[config.mk]
export PLATFORM = asap7
export DESIGN_NAME = board_run_ctrl
export DESIGN_NICKNAME = d
export VERILOG_FILES = /design/src/rtl/board_run_ctrl.sv
export SDC_FILE = /design/constraint.sdc
export NUM_CORES = 1
export LEC_CHECK = 0
export BUFFER_PORTS_ARGS = -buffer_cell BUFx2_ASAP7_75t_R
export CAP_MARGIN = 10
export CORE_ASPECT_RATIO = 1.4
export CORE_MARGIN = 1
export CORE_UTILIZATION = 57
export CORNER = WC
export DETAILED_ROUTE_END_ITERATION = 6
export PLACE_DENSITY = 0.85
export SLEW_MARGIN = 20
export SYNTH_ARGS = -nofsm -noshare
export SYNTH_HDL_FRONTEND = slang
export SYNTH_SLANG_ARGS = --single-unit
[constraint.sdc]
# times in ps, capacitances in fF
create_clock -name clk_undiv -period 925 [get_ports clk_undiv]
set_input_delay 185 -clock clk_undiv [delete_from_list [all_inputs] [get_ports clk_undiv]]
set_output_delay 185 -clock clk_undiv [all_outputs]
set_load 2 [all_outputs]
[src/rtl/board_run_ctrl.sv]
// Board run controller: CPU reset hold, free-run/single-step clock enable, HALT latch and LED byte multiplexing.
// Optional step-button debouncer enabled by defining BOARD_RUN_CTRL_DEBOUNCE_EN.
module board_run_ctrl #(
  parameter int unsigned DIV         = 4,
  parameter int unsigned RST_HOLD    = 8,
  parameter int unsigned DISP_PERIOD = 16,
  parameter int unsigned DB_CYCLES   = 4
) (
  input  logic        clk_undiv,
  input  logic        rst,
  input  logic        mode_step,
  input  logic        step_btn,
  input  logic        cpu_halt,
  input  logic [15:0] dbg_data,
  output logic        cpu_rst_n,
  output logic        cpu_ce,
  output logic [7:0]  led,
  output logic        halted
);

  localparam int unsigned HW = (RST_HOLD > 1) ? $clog2(RST_HOLD) : 1;
  localparam int unsigned DW = $clog2(DIV);
  localparam int unsigned PW = (DISP_PERIOD > 1) ? $clog2(DISP_PERIOD) : 1;

  if (DIV < 2 || RST_HOLD < 1 || DISP_PERIOD < 1 || DB_CYCLES < 1) begin : g_bad_params
    $error("board_run_ctrl: parameter out of range");
  end

  typedef enum logic [2:0] {
    S_HOLD,
    S_RUN,
    S_STEP_WAIT,
    S_STEP_FIRE,
    S_HALTED
  } state_t;

  state_t          r_state, w_nx_state;
  logic [HW-1:0]   r_hold_cnt, w_nx_hold_cnt;
  logic [DW-1:0]   r_div_cnt, w_nx_div_cnt;
  logic            r_cpu_ce, w_nx_cpu_ce;
  logic            r_cpu_rst_n;
  logic [PW-1:0]   r_disp_cnt;
  logic            r_disp_sel;
  logic [7:0]      r_led;
  logic            r_btn_s1, r_btn_s2, r_btn_prev;
  logic            w_btn_level;
  logic            w_step_pulse;

  always_ff @(posedge clk_undiv or negedge rst) begin
    if (!rst) begin
      r_btn_s1 <= 1'b0;
      r_btn_s2 <= 1'b0;
    end else begin
      r_btn_s1 <= step_btn;
      r_btn_s2 <= r_btn_s1;
    end
  end

`ifdef BOARD_RUN_CTRL_DEBOUNCE_EN
  localparam int unsigned BW = (DB_CYCLES > 1) ? $clog2(DB_CYCLES) : 1;
  logic [BW-1:0] r_db_cnt;
  logic          r_db_level;

  // Level only follows the synchronizer after DB_CYCLES consecutive differing samples.
  always_ff @(posedge clk_undiv or negedge rst) begin
    if (!rst) begin
      r_db_cnt   <= '0;
      r_db_level <= 1'b0;
    end else if (r_btn_s2 == r_db_level) begin
      r_db_cnt <= '0;
    end else if (r_db_cnt == BW'(DB_CYCLES - 1)) begin
      r_db_cnt   <= '0;
      r_db_level <= r_btn_s2;
    end else begin
      r_db_cnt <= r_db_cnt + 1'b1;
    end
  end
  assign w_btn_level = r_db_level;
`else
  assign w_btn_level = r_btn_s2;
`endif

  always_ff @(posedge clk_undiv or negedge rst) begin
    if (!rst) r_btn_prev <= 1'b0;
    else      r_btn_prev <= w_btn_level;
  end

  assign w_step_pulse = w_btn_level & ~r_btn_prev;

  always_ff @(posedge clk_undiv or negedge rst) begin
    if (!rst) begin
      r_state     <= S_HOLD;
      r_hold_cnt  <= '0;
      r_div_cnt   <= '0;
      r_cpu_ce    <= 1'b0;
      r_cpu_rst_n <= 1'b0;
    end else begin
      r_state     <= w_nx_state;
      r_hold_cnt  <= w_nx_hold_cnt;
      r_div_cnt   <= w_nx_div_cnt;
      r_cpu_ce    <= w_nx_cpu_ce;
      r_cpu_rst_n <= (r_state != S_HOLD);
    end
  end

  // cpu_ce is registered, so each enable is decided one cycle ahead; a sampled halt cancels it.
  always_comb begin
    w_nx_state    = r_state;
    w_nx_hold_cnt = r_hold_cnt;
    w_nx_div_cnt  = r_div_cnt;
    w_nx_cpu_ce   = 1'b0;
    case (r_state)
      S_HOLD: begin
        w_nx_hold_cnt = r_hold_cnt + 1'b1;
        if (r_hold_cnt == HW'(RST_HOLD - 1)) begin
          w_nx_hold_cnt = '0;
          w_nx_div_cnt  = '0;
          w_nx_state    = mode_step ? S_STEP_WAIT : S_RUN;
        end
      end
      S_RUN: begin
        w_nx_div_cnt = (r_div_cnt == DW'(DIV - 1)) ? '0 : r_div_cnt + 1'b1;
        if (cpu_halt) begin
          w_nx_state = S_HALTED;
        end else begin
          w_nx_cpu_ce = (r_div_cnt == DW'(DIV - 1));
          if (mode_step) begin
            w_nx_state   = S_STEP_WAIT;
            w_nx_div_cnt = '0;
          end
        end
      end
      S_STEP_WAIT: begin
        if (cpu_halt) begin
          w_nx_state = S_HALTED;
        end else if (w_step_pulse) begin
          w_nx_state = S_STEP_FIRE;
        end else if (!mode_step) begin
          w_nx_state   = S_RUN;
          w_nx_div_cnt = '0;
        end
      end
      S_STEP_FIRE: begin
        if (cpu_halt) begin
          w_nx_state = S_HALTED;
        end else begin
          w_nx_cpu_ce = 1'b1;
          w_nx_state  = S_STEP_WAIT;
        end
      end
      S_HALTED: ;
      default: w_nx_state = S_HOLD;
    endcase
  end

  always_ff @(posedge clk_undiv or negedge rst) begin
    if (!rst) begin
      r_disp_cnt <= '0;
      r_disp_sel <= 1'b0;
      r_led      <= '0;
    end else begin
      if (r_disp_cnt == PW'(DISP_PERIOD - 1)) begin
        r_disp_cnt <= '0;
        r_disp_sel <= ~r_disp_sel;
      end else begin
        r_disp_cnt <= r_disp_cnt + 1'b1;
      end
      r_led <= r_disp_sel ? dbg_data[15:8] : dbg_data[7:0];
    end
  end

  assign cpu_rst_n = r_cpu_rst_n;
  assign cpu_ce    = r_cpu_ce;
  assign led       = r_led;
  assign halted    = (r_state == S_HALTED);

endmodule

==> summary.md, run 1 <==
| Metric | Value |
|---|---|
| Most common cell after layout, fill and taps aside | `BUFx2` |
| Maximum clock rate | `1.83 GHz` |
| Cells after synthesis | `114` |
| Vias in the first global route | `1173` |
| Worst-Skew Late Latency | `74 ps` |
| Unrepaired setup endpoints after global routing | `no` |
| Pleak | `196 nW` |
| Final period utilization | `0.591` |
| CTS Buf Count | `3` |
| Peak supply drop | `1.60 mV` |
| Crit path max fanout | `9` |
| Die Footprint | `57.4 µm²` |
| First-pass GRT wire length | `487 µm` |
| WL M2 | `80 µm` |
| Commonest non-fill, non-tap cells in the layout | `34 x BUFx2, 26 x DFFASRHQNx1, 26 x TIEHIx1` |
| Die height | `8.58 µm` |
| M4 GRT Util | `0.0395` |
| CTS tree | `done` |
| Largest net degree at the start of global routing | `27` |
| Routed wire length | `287 µm` |
| GR Overflow Total | `0` |
| TNS Setup | `0 ps` |
| Final non-filler cell total | `217` |
| NumNets Final | `191` |
| Ports | `32` |
| Placed instance count | `213` |
| 1st-pass router iterations | `3` |
| Hold Worst Slack | `66.1 ps` |
| Post_cts resized | `0` |
| M3 usage | `0.143` |
| Worst-Margin Slew | `174 ps` |
| All-layer global routing usage | `0.0663` |
| Synth warn | `1` |
| Die W | `6.70 µm` |
| ANT cells | `0` |
| Setup crit start kind | `flop` |
| Fin. Hold Viols | `0` |
| Antenna-violating nets left | `0` |
| Area after DPL | `21.8 µm²` |
| CTS sink cnt | `26` |
| Cell area after layout | `22.1 µm²` |
| Max-cap violations | `0` |
| Ys flop type | `DFFASRHQNx1` |
| Async SR Flop Fraction | `1.00` |
| Max Slew Vio Count | `0` |
| M2 usage | `0.113` |
| Multi-input logic area | `6.24 µm²` |
| CTS Hold Bufs | `0` |
| Busiest grt layer | `M3` |
| Register Area | `9.86 µm²` |
| Fill cells | `171` |
| Standard-cell row count | `24` |
| Initial Util | `0.585` |
| # DRC | `0` |
| Average wire per standard cell | `1.32 µm` |
| Sequential share of the synthesized area | `0.560` |
| Clk_skew | `8.05 ps` |
| P&R area growth vs syn | `25.4%` |
| Worst setup EP type | `primary output` |
| Worst Path Required | `740 ps` |
| Pwr per Cell Area | `3530 nW/µm²` |
| PortBufs | `31` |
| CP Class | `flop to primary output` |
| Post-synth cell types | `24` |
| Core area | `30.1 µm²` |
| Post-route minimum period | `547 ps` |
| Vias | `1147` |
| Maximum clock path buffer count | `2` |
| WL M3 | `162 µm` |
| HP Class | `flop to flop` |
| CTS H-tree depth | `1` |
| DR vias/cell | `5.29` |
| GP Congestion | `0.498` |
| # setup viols final | `0` |
| Post-Syn Area per Cell | `0.155 µm²` |
| Post-CTS Setup Inserts | `0` |
| Data arrival, critical path | `362 ps` |
| FF+latch count, synth | `26` |
| Status | `finished, final reports clean` |
| Share of cells above drive strength 1 | `0.373` |
| CTS root buffer | `BUFx2` |
| Clock Pin Slew Worst Setup and Hold Paths | `66 ps` |
| Synth Cell Area | `17.6 µm²` |
| Max-slew headroom | `0.458` |
| 1st-iter DRT viols | `33` |
| Post-DP HPWL | `239 µm` |
| M4 WL post-DR | `32 µm` |
final timing paths:
| path | depth (start not counted) | slack, ps | end | startpoint |
|---|---|---|---|---|
| worst max-delay path | 3 | 378 | halted | r_state[0]$_DFFE_PN0P_ |
| worst min-delay path | 1 | 66 | r_btn_s2$_DFF_PN0_ | r_btn_s1$_DFF_PN0_ |
| worst max register to register | 4 | 539 | r_hold_cnt[2]$_DFFE_PN0P_ | r_state[1]$_DFFE_PN0P_ |
| worst min register to register | 1 | 66 | r_btn_s2$_DFF_PN0_ | r_btn_s1$_DFF_PN0_ |
| max in group asynchronous | 1 | 753 | cpu_rst_n$_DFF_PN0_ | rst |
| min in group asynchronous | 1 | 127 | cpu_ce$_DFF_PN0_ | rst |
through the flow:
step	util	total power [W]	worst slack (ps)
2_1_floorplan	-	0.0000650	511
3_3_place_gp	0.724	0.0000668	482
3_5_place_dp	0.724	0.0000678	475
4_1_cts	0.734	0.0000781	379
5_1_grt	0.734	0.0000807	365
6_report	0.734	0.0000781	378
worst max-delay path, stage by stage, from the launching register on:
cell and delay [ps]:
DFFASRHQNx1 154, NAND2x1 62, NOR2x1 30, BUFx2 42
synthesized netlist by cell type, drive strengths merged, types with 3 or more instances:
| cell | count | area share |
|---|---|---|
| AND3 | 4 | 0.020 |
| INV | 20 | 0.051 |
| XOR2 | 3 | 0.027 |
| DFFASRHQN | 26 | 0.56 |
| OR3 | 5 | 0.025 |
| BUF | 5 | 0.032 |
| NAND2 | 6 | 0.030 |
| OR2 | 3 | 0.015 |
| AND2 | 11 | 0.055 |
| OAI21 | 3 | 0.020 |
| NOR2 | 3 | 0.015 |
| AO21 | 11 | 0.055 |
| OA211 | 4 | 0.026 |
power by group:
| part | internal, W | total, W | switching, W |
|---|---|---|---|
| combinational | 0.0000175 | 0.0000318 | 0.0000142 |
| sequential | 0.0000288 | 0.0000357 | 0.00000677 |
| clock | 0.00000303 | 0.0000106 | 0.00000753 |
final cells by class:
type	instances	area share
Tie cell	26	0.0515
Timing Repair Buffer	31	0.102
Clock buffer	3	0.00990
Clock inverter	1	0.00330
Inverter	20	0.0409
Tap cell	48	0.0634
Multi-Input combinational cell	62	0.283
Sequential cell	26	0.446
routing by layer:
| layer | part of all wire | vias up |
|---|---|---|
| M7 | 0 | - |
| M6 | 0 | 0 |
| M5 | 0.038 | 0 |
| M4 | 0.11 | 17 |
| M3 | 0.56 | 70 |
| M2 | 0.28 | 614 |
| M1 | - | 446 |
logic make-up after synthesis:
family / Yosys count / synth area share
other cells: 1 / 0.00248
flops: 26 / 0.560
simple gates: 34 / 0.175
buf+inv: 25 / 0.0836
xor+xnor: 5 / 0.0455
compound gates: 23 / 0.134
flip-flops by register name, indices dropped and copies added, names as in the netlist:
name and cells:
r_div_cnt 2, r_disp_sel 1, led 8, r_hold_cnt 3, r_disp_cnt 4, cpu_rst_n 1, cpu_ce 1, r_btn_s1 1
r_state 3, r_btn_prev 1, r_btn_s2 1
No activity file was read; power rests on OpenSTA's default activity.
==> run 2, diff against run 1 <==
--- a/config.mk
+++ b/config.mk
@@ -5,14 +5,15 @@
 export SDC_FILE = /design/constraint.sdc
 export NUM_CORES = 1
 export LEC_CHECK = 0
+export ABC_AREA = 1
 export BUFFER_PORTS_ARGS = -buffer_cell BUFx2_ASAP7_75t_R
 export CAP_MARGIN = 10
 export CORE_ASPECT_RATIO = 1.4
 export CORE_MARGIN = 1
-export CORE_UTILIZATION = 57
+export CORE_UTILIZATION = 49
 export CORNER = WC
 export DETAILED_ROUTE_END_ITERATION = 6
-export PLACE_DENSITY = 0.85
+export PLACE_DENSITY = 0.78
 export SLEW_MARGIN = 20
 export SYNTH_ARGS = -nofsm -noshare
 export SYNTH_HDL_FRONTEND = slang
==> constraint.sdc (replaced) <==
# times in ps, capacitances in fF
create_clock -name clk_undiv -period 455 [get_ports clk_undiv]
set_input_delay 91 -clock clk_undiv [delete_from_list [all_inputs] [get_ports clk_undiv]]
set_output_delay 91 -clock clk_undiv [all_outputs]
set_load 2 [all_outputs]
==> run 2 against run 1 <==
  * Critical path type unchanged
  * Sequential share of layout area down 3.0 points
  * Wire length up 3.1%
  * Combinational power up 93%
==> summary.md, run 2 <==
| Metric | Value |
|---|---|
| Routed wire length | `296 µm (+3.1%)` |
| Standard-cell row count | `26 (+8.3%)` |
| # setup viols final | `0 (unchanged)` |
| Synth top cells by count | `27 x INVx1, 26 x DFFASRHQNx1, 10 x AND2x2, 10 x AO21x1, 10 x NAND2x1` |
| GR Overflow Total | `0 (unchanged)` |
| CTS root buffer | `BUFx2` |
| Largest net degree at the start of global routing | `27 (unchanged)` |
| Synth top area cells | `DFFASRHQNx1 54%, XOR2x2 7.0%, INVx1 6.4%` |
| Sequential share of the synthesized area | `0.537 (-0.0231)` |
| Worst-Skew Late Latency | `75 ps (about the same)` |
| Vias in the first global route | `1238 (+5.5%)` |
| Clk_skew | `8.43 ps (+0.375 ps)` |
| CTS Buf Count | `3 (unchanged)` |
| FF+latch count, synth | `26 (unchanged)` |
| DR vias/cell | `4.82 (-8.7%)` |
| Worst setup EP type | `primary output` |
| Post_cts resized | `0 (unchanged)` |
| Maximum clock rate | `2.38 GHz` |
| Core area | `36.0 µm² (+20%)` |
| ANT cells | `0 (unchanged)` |
| Yosys top cell area share | `0.537 (-0.0231)` |
| Synth warn | `1 (unchanged)` |
| Initial Util | `0.510 (-0.0752)` |
| Worst r2r src | `r_state[2]$_DFFE_PN0P_` |
| Die Footprint | `66.3 µm² (+15%)` |
| Crit path max fanout | `4 (-5)` |
| Worst reg2reg path depth | `5 (+1)` |
| M3 usage | `0.133 (-0.0100)` |
| Top-count cell post-synth | `INVx1` |
| Ports | `32 (unchanged)` |
| Pwr per Cell Area | `6240 nW/µm² (+77%)` |
| Max-cap violations | `0 (unchanged)` |
| Antenna-violating nets left | `0 (unchanged)` |
| PortBufs | `31 (unchanged)` |
| Hold Worst Slack | `31.8 ps (-34.2 ps)` |
| Unrepaired setup endpoints after global routing | `no` |
| GP Congestion | `0.488 (-2.2%)` |
| Maximum clock path buffer count | `2 (unchanged)` |
| CTS sink cnt | `26 (unchanged)` |
| All-layer global routing usage | `0.0612 (-0.00504)` |
| Post-synth cell types | `18 (-25%)` |
| Switching Share | `0.378 (+0.0133)` |
| Most common cell after layout, fill and taps aside | `BUFx2` |
| CTS Hold Bufs | `0 (unchanged)` |
| Synth Cell Area | `18.4 µm² (+4.3%)` |
| Clock Pin Slew Worst Setup and Hold Paths | `65 ps (-2 ps)` |
| Cells after synthesis | `121 (+6.1%)` |
| TNS Setup | `0 ps (unchanged)` |
| Die W | `7.17 µm (+7.1%)` |
| Internal power | `0.0000919 W (+86%)` |
| Max reg flops | `8 (unchanged)` |
| Seq pwr share | `0.410 (-0.047)` |
| M2 usage | `0.0982 (-0.0151)` |
| Fin. Hold Viols | `0 (unchanged)` |
| Clock Power Share | `0.176 (+0.041)` |
| Register-to-register setup slack | `125 ps (-414 ps)` |
| Vias | `1129 (-1.6%)` |
| Pleak | `213 nW (+8.8%)` |
| 1st-pass router iterations | `3 (unchanged)` |
| Post-CTS Setup Inserts | `0 (unchanged)` |
| Ys flop type | `DFFASRHQNx1` |
| Busiest grt layer | `M3` |
| Async SR Flop Fraction | `1.00 (unchanged)` |
| Gate power share | `0.414 (+0.006)` |
| HP Class | `input port to async pin` |
| Status | `finished, final reports clean` |
| Post-DP HPWL | `248 µm (+4.0%)` |
| Max Slew Vio Count | `0 (unchanged)` |
| 1st-iter DRT viols | `21 (-36%)` |
| Commonest non-fill, non-tap cells in the layout | `35 x BUFx2, 27 x INVx1, 26 x DFFASRHQNx1, 26 x TIEHIx1` |
| # DRC | `0 (unchanged)` |
| Share of cells above drive strength 1 | `0.357 (-0.0156)` |
| CTS tree | `done` |
| Worst Path Required | `364 ps (-376 ps)` |
| CTS H-tree depth | `1 (unchanged)` |
| First-pass GRT wire length | `513 µm (+5.3%)` |
| P&R area growth vs syn | `29.0%` |
| Post-Syn Area per Cell | `0.152 µm² (-1.7%)` |
| Final period utilization | `0.925` |
| Die height | `9.24 µm (+7.8%)` |
| NetSw | `0.0000559 W (+97%)` |
| Setup crit start kind | `flop` |
| Post-route minimum period | `421 ps` |
| M4 GRT Util | `0.0172 (-0.0223)` |
| Cell taking the most area after synthesis | `DFFASRHQNx1` |
| Peak supply drop | `3.48 mV (+120%)` |
| CP Class | `flop to primary output` |
| Worst-Margin Slew | `169 ps (-4.11 ps)` |
| NumNets Final | `204 (+6.8%)` |
| Average wire per standard cell | `1.26 µm (-4.4%)` |
| Worst reg2reg endpoint | `r_state[0]$_DFFE_PN0P_` |
| Max-slew headroom | `0.471 (+0.0128)` |
| Data arrival, critical path | `330 ps (-32 ps)` |
run 2: worst max-delay path by stage:
stage	from	endpoint	slack, ps	cells after the start
floorplan	r_state[2]$_DFFE_PN0P_	r_state[0]$_DFFE_PN0P_	146	5
global placement	r_state[1]$_DFFE_PN0P_	halted	136	3
detailed placement	r_state[2]$_DFFE_PN0P_	r_state[0]$_DFFE_PN0P_	125	5
CTS	r_state[1]$_DFFE_PN0P_	halted	33	3
global route	r_state[1]$_DFFE_PN0P_	halted	21	3
finish	r_state[1]$_DFFE_PN0P_	halted	34	3
run 2: power groups by stage:
stage / combinational [W] / sequential (W) / clock (W)
2_1_floorplan: 0.0000502 / 0.0000612 / 0
3_3_place_gp: 0.0000597 / 0.0000616 / 0
3_5_place_dp: 0.0000610 / 0.0000621 / 0
4_1_cts: 0.0000615 / 0.0000607 / 0.0000268
5_1_grt: 0.0000645 / 0.0000612 / 0.0000283
6_report: 0.0000613 / 0.0000607 / 0.0000260
run 2: metrics by stage:
step	util	worst slack, ps	area (µm²)	total power, W	std cells
3_3_place_gp	0.645	136	23.2	0.000121	229
3_5_place_dp	0.645	125	23.2	0.000123	229
6_report	0.658	34.1	23.7	0.000148	234
5_1_grt	0.658	21.2	23.7	0.000154	234
4_1_cts	0.656	32.8	23.6	0.000149	233
2_1_floorplan	-	146	19.5	0.000111	146
run 2: cell type report:
| type | count | area, µm² |
|---|---|---|
| Fill cell | 174 | 12.3 |
| Timing Repair Buffer | 32 | 2.33 |
| Clock buffer | 4 | 0.394 |
| Tap cell | 52 | 1.52 |
| Multi-Input combinational cell | 66 | 7.23 |
| Sequential cell | 26 | 9.86 |
| Tie cell | 26 | 1.14 |
| Inverter | 28 | 1.24 |
run 2: logic make-up after synthesis:
kind of cell,Yosys count,share of synthesized area
simple gates,38,0.213
other cells,1,0.00238
buf+inv,28,0.0675
xor+xnor,8,0.0698
flops,26,0.537
compound gates,20,0.111
run 2: worst max-delay path, cell delays in order (launching register included):
cell         delay (ps)
DFFASRHQNx1         133
NAND2x1              52
NOR2x1               28
BUFx2                42
run 2: layer usage:
layer / vias to the layer above / part of all wire / wire length (µm)
M1: 455 / - / -
M2: 590 / 0.26 / 77
M3: 53 / 0.55 / 164
M4: 31 / 0.061 / 18
M5: 0 / 0.12 / 35
M6: 0 / 0 / 0
M7: - / 0 / 0
==> run 3, diff against run 2 <==
--- a/config.mk
+++ b/config.mk
@@ -5,15 +5,14 @@
 export SDC_FILE = /design/constraint.sdc
 export NUM_CORES = 1
 export LEC_CHECK = 0
-export ABC_AREA = 1
 export BUFFER_PORTS_ARGS = -buffer_cell BUFx2_ASAP7_75t_R
 export CAP_MARGIN = 10
 export CORE_ASPECT_RATIO = 1.4
 export CORE_MARGIN = 1
-export CORE_UTILIZATION = 49
+export CORE_UTILIZATION = 53
 export CORNER = WC
 export DETAILED_ROUTE_END_ITERATION = 6
-export PLACE_DENSITY = 0.78
+export PLACE_DENSITY = 0.8
 export SLEW_MARGIN = 20
 export SYNTH_ARGS = -nofsm -noshare
 export SYNTH_HDL_FRONTEND = slang
==> constraint.sdc (replaced) <==
# times in ps, capacitances in fF
create_clock -name clk_undiv -period 398 [get_ports clk_undiv]
set_input_delay 79.6 -clock clk_undiv [delete_from_list [all_inputs] [get_ports clk_undiv]]
set_output_delay 79.6 -clock clk_undiv [all_outputs]
set_load 2 [all_outputs]
==> run 3 against run 2 <==
  * Global-route usage fell by 0.10 points
  * Die area fell by 8.6%
  * Utilization rose by 7.0 points
  * Critical path type unchanged
  * Critical endpoint unchanged
==> summary.md, run 3 (synthesized netlist as in run 1, its figures left out) <==
| Metric | Value |
|---|---|
| Max reg flops | `8 (unchanged)` |
| WL M2 | `86 µm (+12%)` |
| NetSw | `0.0000681 W (+22%)` |
| P&R area growth vs syn | `28.8%` |
| CTS tree | `done` |
| Routed wire length | `277 µm (-6.4%)` |
| Register-to-register setup slack | `19 ps (-106 ps)` |
| Crit path max fanout | `3 (-1)` |
| Worst reg2reg endpoint | `r_div_cnt[1]$_DFFE_PN0P_` |
| Post-DP HPWL | `221 µm (-11%)` |
| CTS root buffer | `BUFx2` |
| Clock Pin Slew Worst Setup and Hold Paths | `66 ps (+2 ps)` |
| Maximum clock path buffer count | `2 (unchanged)` |
| CP Class | `flop to primary output` |
| Commonest non-fill, non-tap cells in the layout | `37 x BUFx2, 26 x DFFASRHQNx1, 26 x TIEHIx1` |
| 1st-pass router iterations | `3 (unchanged)` |
| Vias | `1147 (+1.6%)` |
| Clock Power Share | `0.128 (-0.048)` |
| Average wire per standard cell | `1.24 µm (-1.8%)` |
| Maximum clock rate | `2.61 GHz` |
| PortBufs | `31 (unchanged)` |
| Total Power | `0.000190 W (+28%)` |
| Worst reg2reg path depth | `7 (+2)` |
| Worst Path Required | `318 ps (-46 ps)` |
| Pleak | `207 nW (-2.8%)` |
| CP endpoint | `halted` |
| Setup crit start | `r_state[1]$_DFFE_PN0P_` |
| GR Overflow Total | `0 (unchanged)` |
| M4 WL post-DR | `28 µm (+56%)` |
| NumNets Final | `197 (-3.4%)` |
| Max-slew headroom | `0.481 (+0.0100)` |
| Worst-Margin Slew | `166 ps (-3.21 ps)` |
| Fill cells | `161 (-7.5%)` |
| DR vias/cell | `5.14 (+6.6%)` |
| Standard-cell row count | `24 (-7.7%)` |
| Worst-Skew Late Latency | `75 ps (about the same)` |
| Worst r2r src | `r_state[1]$_DFFE_PN0P_` |
| Clk_skew | `9.03 ps (+0.606 ps)` |
| Share of cells above drive strength 1 | `0.400 (+0.0429)` |
| Unrepaired setup endpoints after global routing | `yes` |
| Final period utilization | `0.964` |
| Seq pwr share | `0.412 (+0.002)` |
| WL M3 | `145 µm (-12%)` |
| Die W | `6.87 µm (-4.2%)` |
| GP Congestion | `0.516 (+5.9%)` |
| Hold Worst Slack | `18.6 ps (-13.2 ps)` |
| Vias in the first global route | `1139 (-8.0%)` |
| HP Class | `input port to flop` |
| Status | `finished, final reports clean` |
| Largest net degree at the start of global routing | `27 (unchanged)` |
| Fin. Hold Viols | `0 (unchanged)` |
| All-layer global routing usage | `0.0602 (-0.00103)` |
| Antenna-violating nets left | `0 (unchanged)` |
| ANT cells | `0 (unchanged)` |
| Die Footprint | `60.6 µm² (-8.6%)` |
| First-pass GRT wire length | `474 µm (-7.6%)` |
| Peak supply drop | `4.42 mV (+27%)` |
| Ports | `32 (unchanged)` |
| Post-route minimum period | `384 ps` |
| Max Slew Vio Count | `0 (unchanged)` |
| CTS H-tree depth | `1 (unchanged)` |
| Setup crit start kind | `flop` |
| CTS sink cnt | `26 (unchanged)` |
| Die height | `8.82 µm (-4.6%)` |
| Worst setup EP type | `primary output` |
| Most common cell after layout, fill and taps aside | `BUFx2` |
| Gate power share | `0.461 (+0.047)` |
| # setup viols final | `0 (unchanged)` |
| Switching Share | `0.358 (-0.0196)` |
| 1st-iter DRT viols | `38 (+81%)` |
| Data arrival, critical path | `304 ps (-26 ps)` |
| Initial Util | `0.566 (+0.0554)` |
| Core Util, Final | `0.728 (+0.0702)` |
| CTS Buf Count | `3 (unchanged)` |
| Pwr per Cell Area | `8380 nW/µm² (+34%)` |
| Highest Signal Layer | `M5` |
| # DRC | `0 (unchanged)` |
| Core area | `31.1 µm² (-14%)` |
| Max-cap violations | `0 (unchanged)` |
| Internal power | `0.000122 W (+33%)` |
==> run 3: cell types whose count changed in the layout (fill, tap and decap cells not counted), sizes merged, moves of 2 or more <==
cell / before / now
AND3: 1 / 4
AO32: 0 / 2
BUF: 36 / 40
INV: 28 / 21
NAND2: 15 / 6
NAND3: 2 / 0
NOR2: 9 / 3
OA211: 0 / 4
OAI21: 6 / 3
OR2: 0 / 3
OR3: 0 / 5
XNOR2: 0 / 2
XOR2: 8 / 3
==> run 3: how the worst min path moves through the flow <==
| stage | startpoint | endpoint | slack, ps | cells past startpoint |
|---|---|---|---|---|
| final | step_btn | r_btn_s1$_DFF_PN0_ | 19 | 2 |
| after CTS | step_btn | r_btn_s1$_DFF_PN0_ | 16 | 2 |
| after detailed placement | r_btn_s1$_DFF_PN0_ | r_btn_s2$_DFF_PN0_ | 69 | 1 |
| after global placement | r_btn_s1$_DFF_PN0_ | r_btn_s2$_DFF_PN0_ | 68 | 1 |
| after floorplan | rst | cpu_ce$_DFF_PN0_ | 51 | 0 |
| after global routing | step_btn | r_btn_s1$_DFF_PN0_ | 12 | 2 |
==> run 3: final cells by class <==
type | count | area (µm²) | share of cell area
flip-flops and latches | 26 | 9.86 | 0.434
multi-input cells | 62 | 6.30 | 0.278
repair buffers | 37 | 2.80 | 0.123
well taps | 48 | 1.40 | 0.0617
tie cells | 26 | 1.14 | 0.0501
inverters | 20 | 0.904 | 0.0398
clock buffers | 3 | 0.219 | 0.00964
clock inverters | 1 | 0.0729 | 0.00321
==> run 3: critical path, stage by stage (launching register included) <==
cell,delay (ps)
DFFASRHQNx1,112
BUFx6f,38
NAND2x2,17
NOR2x1,24
BUFx3,40
==> run 3: power groups by stage <==
| stage | Combinational (W) | Sequential [W] | Clock, W |
|---|---|---|---|
| final | 0.0000876 | 0.0000782 | 0.0000243 |
| after global routing | 0.0000914 | 0.0000792 | 0.0000267 |
| after CTS | 0.0000846 | 0.0000782 | 0.0000252 |
| after detailed placement | 0.0000789 | 0.0000801 | 0 |
| after global placement | 0.0000773 | 0.0000798 | 0 |
| after floorplan | 0.0000751 | 0.0000757 | 0 |
==> run 3: what timing repair did <==
action	CTS	global route
setup buffers	2	1
cloned	0	0
pin swaps	0	0
hold buffers	1	0
resized for setup	3	2
endpoints found under the hold margin	1	0
endpoints found under the setup margin	1	2
==> run 3: routing by layer <==
| metal | global-route usage | up-vias |
|---|---|---|
| M1 | - | 458 |
| M2 | 0.103 | 603 |
| M3 | 0.130 | 65 |
| M4 | 0.0302 | 21 |
| M5 | 0.0297 | 0 |
| M6 | 0 | 0 |
| M7 | 0 | - |
==> run 3: per-stage QoR <==
step	area [µm²]	cells	TNS (ps)	worst slack, ps
4_1_cts	22.6	222	0	4.42
3_3_place_gp	21.9	215	0	48.6
5_1_grt	22.7	223	-2.40	-2.40
6_report	22.7	223	0	14.2
2_1_floorplan	18.7	139	0	49.9
3_5_place_dp	21.9	215	0	41.0
